===== config.mk =====
export PLATFORM = asap7
export DESIGN_NAME = rs232_rx
export DESIGN_NICKNAME = d
export VERILOG_FILES = /design/src/rtl/rs232_pkg.sv /design/src/rtl/rs232_rx_fifo.sv /design/src/rtl/rs232_rx.sv
export SDC_FILE = /design/constraint.sdc
export NUM_CORES = 1
export LEC_CHECK = 0
export BUFFER_PORTS_ARGS = -buffer_cell BUFx2_ASAP7_75t_R
export CAP_MARGIN = 25
export CORE_MARGIN = 1
export CORE_UTILIZATION = 39
export CORNER = TC
export CTS_CLUSTER_DIAMETER = 40
export CTS_CLUSTER_SIZE = 20
export DETAILED_ROUTE_END_ITERATION = 7
export PLACE_DENSITY = 0.6
export RECOVER_POWER = 100
export SLEW_MARGIN = 20
export SYNTH_ARGS = -nofsm -noshare
export SYNTH_HDL_FRONTEND = slang
export SYNTH_HIERARCHICAL = 1
export SYNTH_MINIMUM_KEEP_SIZE = 0
export SYNTH_SLANG_ARGS = --single-unit

===== constraint.sdc =====
# times in ps, capacitances in fF
create_clock -name CLK_50MHZ -period 855 [get_ports CLK_50MHZ]
set_clock_uncertainty 15 [all_clocks]
set_input_delay 128.25 -clock CLK_50MHZ [delete_from_list [all_inputs] [get_ports CLK_50MHZ]]
set_output_delay 128.25 -clock CLK_50MHZ [all_outputs]
set_load 10 [all_outputs]

===== src/rtl/rs232_pkg.sv =====
// Shared definitions for the RS-232 receive and transmit paths: state encodings,
// default timing/depth parameters and a constant-foldable clog2.
package rs232_pkg;

    localparam int DEFAULT_CLK_DIV = 434;
    localparam int DEFAULT_DEPTH   = 4;
    localparam int DATA_BITS       = 8;

    localparam logic [2:0] ST_ARM   = 3'd0;
    localparam logic [2:0] ST_IDLE  = 3'd1;
    localparam logic [2:0] ST_START = 3'd2;
    localparam logic [2:0] ST_DATA  = 3'd3;
    localparam logic [2:0] ST_STOP  = 3'd4;

    // Bits needed to hold values 0..value-1 (at least 1).
    function automatic int clog2(input int value);
        int r;
        int v;
        r = 0;
        v = value - 1;
        while (v > 0) begin
            r = r + 1;
            v = v >> 1;
        end
        if (r == 0) r = 1;
        return r;
    endfunction

endpackage


===== src/rtl/rs232_rx_fifo.sv =====
// Synchronous FIFO buffering received bytes; a push on a full FIFO only lands
// when a pop happens in the same cycle.
module rs232_rx_fifo
    import rs232_pkg::*;
#(
    parameter int DEPTH  = DEFAULT_DEPTH,
    parameter int DATA_W = DATA_BITS
) (
    input  logic                      CLK_50MHZ,
    input  logic                      RST,
    input  logic                      push,
    input  logic                      pop,
    input  logic [DATA_W-1:0]         wdata,
    output logic [DATA_W-1:0]         head,
    output logic                      empty,
    output logic                      full,
    output logic [clog2(DEPTH):0]     count
);

    localparam int PTR_W = clog2(DEPTH);
    localparam int OCC_W = PTR_W + 1;

    logic [DATA_W-1:0] mem [DEPTH];
    logic [PTR_W-1:0]  wr_ptr;
    logic [PTR_W-1:0]  rd_ptr;
    logic              do_push;
    logic              do_pop;

    assign empty   = (count == '0);
    assign full    = (count == OCC_W'(DEPTH));
    assign do_pop  = pop && !empty;
    assign do_push = push && (!full || do_pop);

    // Head reads as zero when empty so the output has a defined reset value.
    assign head = empty ? '0 : mem[rd_ptr];

    always_ff @(posedge CLK_50MHZ) begin
        if (do_push) mem[wr_ptr] <= wdata;
    end

    always_ff @(posedge CLK_50MHZ or negedge RST) begin
        if (!RST) begin
            wr_ptr <= '0;
            rd_ptr <= '0;
            count  <= '0;
        end else begin
            if (do_push) wr_ptr <= wr_ptr + PTR_W'(1);
            if (do_pop)  rd_ptr <= rd_ptr + PTR_W'(1);
            case ({do_push, do_pop})
                2'b10:   count <= count + OCC_W'(1);
                2'b01:   count <= count - OCC_W'(1);
                default: count <= count;
            endcase
        end
    end

endmodule


===== src/rtl/rs232_rx.sv =====
// 8N1 RS-232 receiver: RX synchronizer, mid-bit sampling timer and framing FSM,
// feeding completed bytes into a small FIFO with flow control back to the sender.
module rs232_rx
    import rs232_pkg::*;
#(
    parameter int CLK_DIV = DEFAULT_CLK_DIV,
    parameter int DEPTH   = DEFAULT_DEPTH
) (
    input  logic       CLK_50MHZ,
    input  logic       RST,
    input  logic       RX,
    input  logic       TRG_READ,
    output logic [7:0] DATA_OUT,
    output logic       EMPTY,
    output logic       FLOW,
    output logic       FRAME_ERR,
    output logic       OVERRUN,
    output logic       BUSY
);

    localparam int CNT_W = clog2(CLK_DIV);
    localparam int OCC_W = clog2(DEPTH) + 1;
    localparam logic [CNT_W-1:0] HALF_LOAD = CNT_W'(CLK_DIV / 2 - 1);
    localparam logic [CNT_W-1:0] FULL_LOAD = CNT_W'(CLK_DIV - 1);

    logic             rx_meta;
    logic             rx_s;
    logic             rx_d;
    logic [2:0]       state;
    logic [CNT_W-1:0] bit_cnt;
    logic [2:0]       bit_idx;
    logic [7:0]       shift;
    logic             expiry;
    logic             stop_sample;
    logic             push_req;
    logic             fifo_full;
    logic [OCC_W-1:0] occ;

    // Synchronizer resets low so ARM only leaves once a genuine idle-high line is seen.
    always_ff @(posedge CLK_50MHZ or negedge RST) begin
        if (!RST) begin
            rx_meta <= 1'b0;
            rx_s    <= 1'b0;
            rx_d    <= 1'b0;
        end else begin
            rx_meta <= RX;
            rx_s    <= rx_meta;
            rx_d    <= rx_s;
        end
    end

    assign expiry      = (bit_cnt == '0);
    assign stop_sample = (state == ST_STOP) && expiry;
    assign push_req    = stop_sample && rx_s;

    always_ff @(posedge CLK_50MHZ or negedge RST) begin
        if (!RST) begin
            state   <= ST_ARM;
            bit_cnt <= '0;
            bit_idx <= '0;
        end else begin
            case (state)
                ST_ARM: begin
                    if (rx_s) state <= ST_IDLE;
                end
                ST_IDLE: begin
                    if (!rx_s && rx_d) begin
                        bit_cnt <= HALF_LOAD;
                        state   <= ST_START;
                    end
                end
                ST_START: begin
                    if (expiry) begin
                        if (!rx_s) begin
                            bit_cnt <= FULL_LOAD;
                            bit_idx <= '0;
                            state   <= ST_DATA;
                        end else begin
                            state <= ST_IDLE;
                        end
                    end else begin
                        bit_cnt <= bit_cnt - CNT_W'(1);
                    end
                end
                ST_DATA: begin
                    if (expiry) begin
                        bit_cnt <= FULL_LOAD;
                        if (bit_idx == 3'd7) state <= ST_STOP;
                        else bit_idx <= bit_idx + 3'd1;
                    end else begin
                        bit_cnt <= bit_cnt - CNT_W'(1);
                    end
                end
                ST_STOP: begin
                    if (expiry) state <= ST_IDLE;
                    else bit_cnt <= bit_cnt - CNT_W'(1);
                end
                default: state <= ST_ARM;
            endcase
        end
    end

    always_ff @(posedge CLK_50MHZ) begin
        if ((state == ST_DATA) && expiry) shift[bit_idx] <= rx_s;
    end

    // A push into a full FIFO is only lost when no pop frees a slot that cycle.
    always_ff @(posedge CLK_50MHZ or negedge RST) begin
        if (!RST) begin
            FRAME_ERR <= 1'b0;
            OVERRUN   <= 1'b0;
        end else begin
            FRAME_ERR <= stop_sample && !rx_s;
            OVERRUN   <= push_req && fifo_full && !TRG_READ;
        end
    end

    assign BUSY = (state == ST_START) || (state == ST_DATA) || (state == ST_STOP);
    assign FLOW = (occ < OCC_W'(DEPTH - 1));

    rs232_rx_fifo #(
        .DEPTH  (DEPTH),
        .DATA_W (8)
    ) u_fifo (
        .CLK_50MHZ (CLK_50MHZ),
        .RST       (RST),
        .push      (push_req),
        .pop       (TRG_READ),
        .wdata     (shift),
        .head      (DATA_OUT),
        .empty     (EMPTY),
        .full      (fifo_full),
        .count     (occ)
    );

endmodule


Yosys cells after proc, flatten, opt, wreduce, memory -nomap -nowiden. Memories as Yosys holds them, arrays and structs flattened. Index checks and enable logic that the tools add are counted.

Mux-type cells: 26. Order comparisons: 3. Equal/unequal tests: 18. Reductions and logical operators: 26. Add/sub/neg operators: 6.

Operator list (count): two-way mux 9 bit (5); one-hot mux 9 bit (4 select lines) (1); two-way mux 3 bit (10); != test 2 bit, second input constant (9); one-hot mux 3 bit (5 select lines) (1); one-hot mux 3 bit (2 select lines) (2); logical AND 1 bit (10); == test 3 bit, second input constant (3); zero test 9 bit (1); subtractor 9 x 1 -> 9 bit, second input constant (1); bitwise mux 8 bit (1); two-way mux 8 bit (1); adder 3 x 1 -> 3 bit, second input constant (2); == test 3 x 2 -> 1 bit, second input constant (2); zero test 3 bit (2); AND reduction 6 bit (1); AND reduction 5 bit (1); adder 2 x 1 -> 2 bit, second input constant (2); zero test 1 bit (4); less-than comparator 3 x 4 -> 1 bit, second input constant (1); AND reduction 4 bit (1); nonzero test 2 bit (2); nonzero test 4 bit (1); demux 1 bit (select 3 bit) (1); other kinds (10) (14).

Bits of input ports: 4. Word-level logic and storage cells: 92. Memories kept: 1. Bits in registers: 35. Output and inout bits: 13. Bits in writable memories: 32.

Memory list: u_fifo.mem (depth 4, width 8, rd ports 1, clocked after memory_dff 0, write ports 1, RTL line rs232_rx_fifo.sv:23) `logic [DATA_W-1:0] mem [DEPTH];`.

Logic depth before layout (Yosys ltp).
Word-level depth: 7. Mapped depth: 9. Mapped depth without buffers: 7.

Modules after synthesis. Netlist, hierarchy kept.

Modules (own cells, without submodules): rs232_rx_fifo (cells each 230, times used 1, seq. area each 11.985 µm², area an instance 29.350 µm²); rs232_rx (cells each 179, times used 1, seq. area each 9.914 µm², area an instance 23.897 µm²).

Worst setup path before layout. OpenSTA, ideal clock, no wires.

Path kind: register to register. From: register bit_cnt[0]. To: memory u_fifo.mem[2][1]. Library setup time: 20.0 ps. Buffers on the path: 2. Data arrival time: 342.9 ps. Clock period less this slack: 378.0 ps. Cell stages (with the launch flop): 9. Required time: 820.0 ps. Path slack: 477.0 ps. Path through: DFFASRHQNx1 > AND4x2 > AND3x4 > AND3x1 > BUFx3 > AND3x1 > BUFx2 > AND2x2 > AO21x1.

Word-level cells in the longest chain between the ends: 6.

Ends and longest elaborated chain: from (decl) (RTL line rs232_rx.sv:30) `logic [CNT_W-1:0] bit_cnt;`; from (signal assigned) (RTL line rs232_rx.sv:82) `bit_cnt <= bit_cnt - CNT_W'(1);`; from (signal assigned) (RTL line rs232_rx.sv:91) `bit_cnt <= bit_cnt - CNT_W'(1);`; from (signal assigned) (RTL line rs232_rx.sv:96) `else bit_cnt <= bit_cnt - CNT_W'(1);`; zero test 9 bit (RTL line rs232_rx.sv:52) `assign expiry = (bit_cnt == '0);`; logical AND 1 bit (RTL line rs232_rx.sv:53) `assign stop_sample = (state == ST_STOP) && expiry;`; logical AND 1 bit (RTL line rs232_rx.sv:54) `assign push_req = stop_sample && rx_s;`; net push_req (RTL line rs232_rx.sv:35) `logic push_req;`; logical AND 1 bit (RTL line rs232_rx_fifo.sv:32) `assign do_push = push && (!full || do_pop);`; two-way mux 1 bit (RTL line rs232_rx_fifo.sv:38) `if (do_push) mem[wr_ptr] <= wdata;`; two-way mux 1 bit (implied by the code) (RTL line rs232_rx_fifo.sv:38); to (decl) (RTL line rs232_rx_fifo.sv:23).

The timed path passes the listed nets, and every way through them passes these cells.

Final worst setup path.
From: register u_fifo.rd_ptr[0]. To: output DATA_OUT[2].

Word-level cells in the longest chain between the ends: 2.

Ends and longest elaborated chain: from (decl) (RTL line rs232_rx_fifo.sv:25) `logic [PTR_W-1:0] rd_ptr;`; from (signal assigned) (RTL line rs232_rx_fifo.sv:48) `if (do_pop) rd_ptr <= rd_ptr + PTR_W'(1);`; memory (4 x 8 bit); two-way mux 8 bit (RTL line rs232_rx_fifo.sv:35) `assign head = empty ? '0 : mem[rd_ptr];`; to (decl) (RTL line rs232_rx.sv:13) `output logic [7:0] DATA_OUT,`.

No other way between the ends.

==> flow_metrics.tcl <==
set metrics [dict create \
    outcome "completed" \
    power_mw 0.288 \
    drcViolationCount 0 \
    clk_latency_ps 63 \
    grt_pass1_vias 3108 \
    core-area_um2 132 \
    hold_start "rx_meta" \
    worst-path-buf-inv 3 \
    synth_cells 409 \
    leakagePower_nw 51.0 \
    rows 42 \
    grt_max_degree 29 \
    synth_async_sr_flop_share_pct 40.3 \
    dpl_worst_slack_ps 412 \
    start_util_pct 40.4 \
    cp-end-kind "primary output" \
    vias_per_cell 6.63 \
    cts_resized 0 \
    hold_path_class "reg2reg" \
    grt_pass1_wl_mm 1.48 \
    placed_area_um2 55.9 \
    die_y_um 13.7 \
    synthDistinctLibCells 39 \
    globalplace.congestion 0.500 \
    cts.sinks 67 \
    wl_per_cell_um 1.69 \
    post-route-min-period_ps 518 \
    clk_pin_slew_ps 21 \
    rsz0062_at_grt "no" \
    grt_overflow 0 \
    holdBufCountCts 0 \
    powerDensity_nw_per_um2 5000 \
    layout-drive-gt1-share_pct 28.9 \
    dpl.hpwl_um 658 \
    wl_m2_um 387 \
    path_max_fanout 14 \
    synthTopCellsByCount "55 x INVx1, 40 x DFFHQNx1, 37 x AND3x1" \
    crit_path_start_kind "register" \
    num_io_pins 17 \
    io_buffers 16 \
    finalCritPeriodShare_pct 60.6 \
    crit_top_cell "BUFx2" \
    report.final.hold_viol_count 0 \
    track_usage_pct 6.00 \
    netlist_area_um2 53.2 \
    path_class "reg2out" \
    finalSetupTns_ps 0 \
    cts_setup_buffers 0 \
    first_pass_iters 4 \
    synthTopCellsByArea "DFFHQNx1 22%, DFFASRHQNx1 19%, OA21x2 6.3%" \
    ir_drop_mv 1.42 \
    cp_cell_sequence "BUFx2 > BUFx2 > NAND2x1 > OA211x2 > OA21x2 > BUFx2" \
    synth_area_leader_cell "DFFHQNx1" \
    h-tree-depth 3 \
    max_freq_ghz 1.93 \
    wl_m3_um 430 \
    synth_top_area_share_pct 21.9 \
    slowest_stage "DFFASRHQNx1" \
    slew_violations 0 \
    drv_cap 0 \
    cp.required_ps 712 \
    clock_path_buffers 2 \
    synth.ff_latch_count 67 \
    vias 3516 \
    r2r-start "bit_cnt[0]" \
    setup_violations 0 \
    antenna_cells 0 \
    wirelength_um 894 \
    yosysWarnings 33 \
    wl_m4_um 52 \
    syn_to_final_growth_pct 8.27 \
    startpoint "u_fifo/rd_ptr[0]" \
    cts_inserted_buffers 9 \
    cp.arrival_ps 375 \
    synth.most_common_cell "INVx1" \
    final_util_pct 43.8 \
    cpPeakStageDelay_ps 96 \
    drt_iter0_drc 66 \
    die-area_um2 187 \
    max_slew_margin_pct 61.3 \
    yosysSeqAreaShare_pct 41.1 \
    final_antenna_net_count 0 \
    critPathTopFamily "buffers and inverters" \
    cts_tree "built" \
    die_w_um 13.7 \
    fin_area_um2 57.6 \
    fin_ws_ps 337 \
    clockRootBuffer "BUFx4" \
    fin_nets 446 \
    avgSynthCellArea_um2 0.130 \
    synthFlopType "DFFHQNx1" \
    worst_pin_slew_ps 124 \
]
final timing paths:
kind                               endpoint  slack [ps]  depth (start not counted)
setup / recovery                DATA_OUT[2]         337                          6
hold / removal                         rx_s          32                          1
setup reg to reg           u_fifo/mem[3][1]         387                          7
hold reg to reg                        rx_s          32                          1
max in group asynchronous  u_fifo/rd_ptr[0]         728                          1
min in group asynchronous        bit_cnt[4]          67                          1
cells in the final DEF (no fill, tap or decap), types with 4 or more instances in the layout:
cell type	count
BUFx4	9
AO21x1	25
OR2x2	4
NOR2x1	9
NAND2x1	29
OAI22x1	4
AND4x1	8
AO32x1	4
OR3x1	25
DFFASRHQNx1	27
INVx1	57
OA211x2	20
OA21x2	33
AO21x2	14
BUFx2	18
DFFHQNx1	40
AND2x2	13
AND3x1	39
XNOR2x2	4
OR4x1	4
AOI21x1	13
TIEHIx1	27
sequential cells by signal, summed over array words and instances (netlist names):
| signal | cells |
|---|---|
| bit_cnt | 9 |
| u_fifo/rd_ptr | 2 |
| FRAME_ERR | 1 |
| rx_s | 1 |
| bit_idx | 3 |
| shift | 8 |
| u_fifo/wr_ptr | 2 |
| OVERRUN | 1 |
| u_fifo/count | 3 |
| rx_meta | 1 |
| rx_d | 1 |
| u_fifo/mem | 32 |
| state | 3 |
cell type report:
type                    count  area (um2)
multi-input cells         258        25.7
well taps                  84        2.45
tie cells                  27        1.18
clock inverters             1      0.0729
repair buffers             19        1.40
flip-flops and latches     67        21.9
clock buffers              14        2.23
inverters                  60        2.74
fillers                   672        74.0
cells by family after synthesis:
family                    share of synthesized area [%]
and+or+nand+nor                                    24.1
DFF                                                41.1
AOI/OAI and AO/OA                                  23.6
other                                             0.164
xor gates and xnor gates                           1.20
buffers and inverters                              9.80
power by group:
| part | switching (mW) | total [mW] | internal (mW) |
|---|---|---|---|
| sequential | 0.0125 | 0.109 | 0.0966 |
| combinational | 0.0504 | 0.0938 | 0.0434 |
| clock | 0.0336 | 0.0852 | 0.0516 |
metal layers:
layer,up-vias,share of wire [%],global-route usage (%)
M1,1430,-,-
M3,131,48,11.2
M6,0,0,0
M5,0,2.6,2.36
M2,1934,43,14.2
M4,21,5.8,1.71
M7,-,0,0
worst register-to-register path: stages, from the launching register on:
cell and delay (ps):
DFFASRHQNx1 79, AND4x1 68, AND3x1 58, AND3x1 65, INVx1 40, OR3x1 57
NOR2x1 43, OA21x2 32
metrics by stage:
stage / hold slack [ps] / cells
2_1_floorplan: 31.6 / 434
3_3_place_gp: 32.0 / 513
3_5_place_dp: 32.8 / 515
4_1_cts: 32.4 / 530
5_1_grt: 34.0 / 530
6_report: 32.0 / 530
Power figures use the tool's default switching activity.
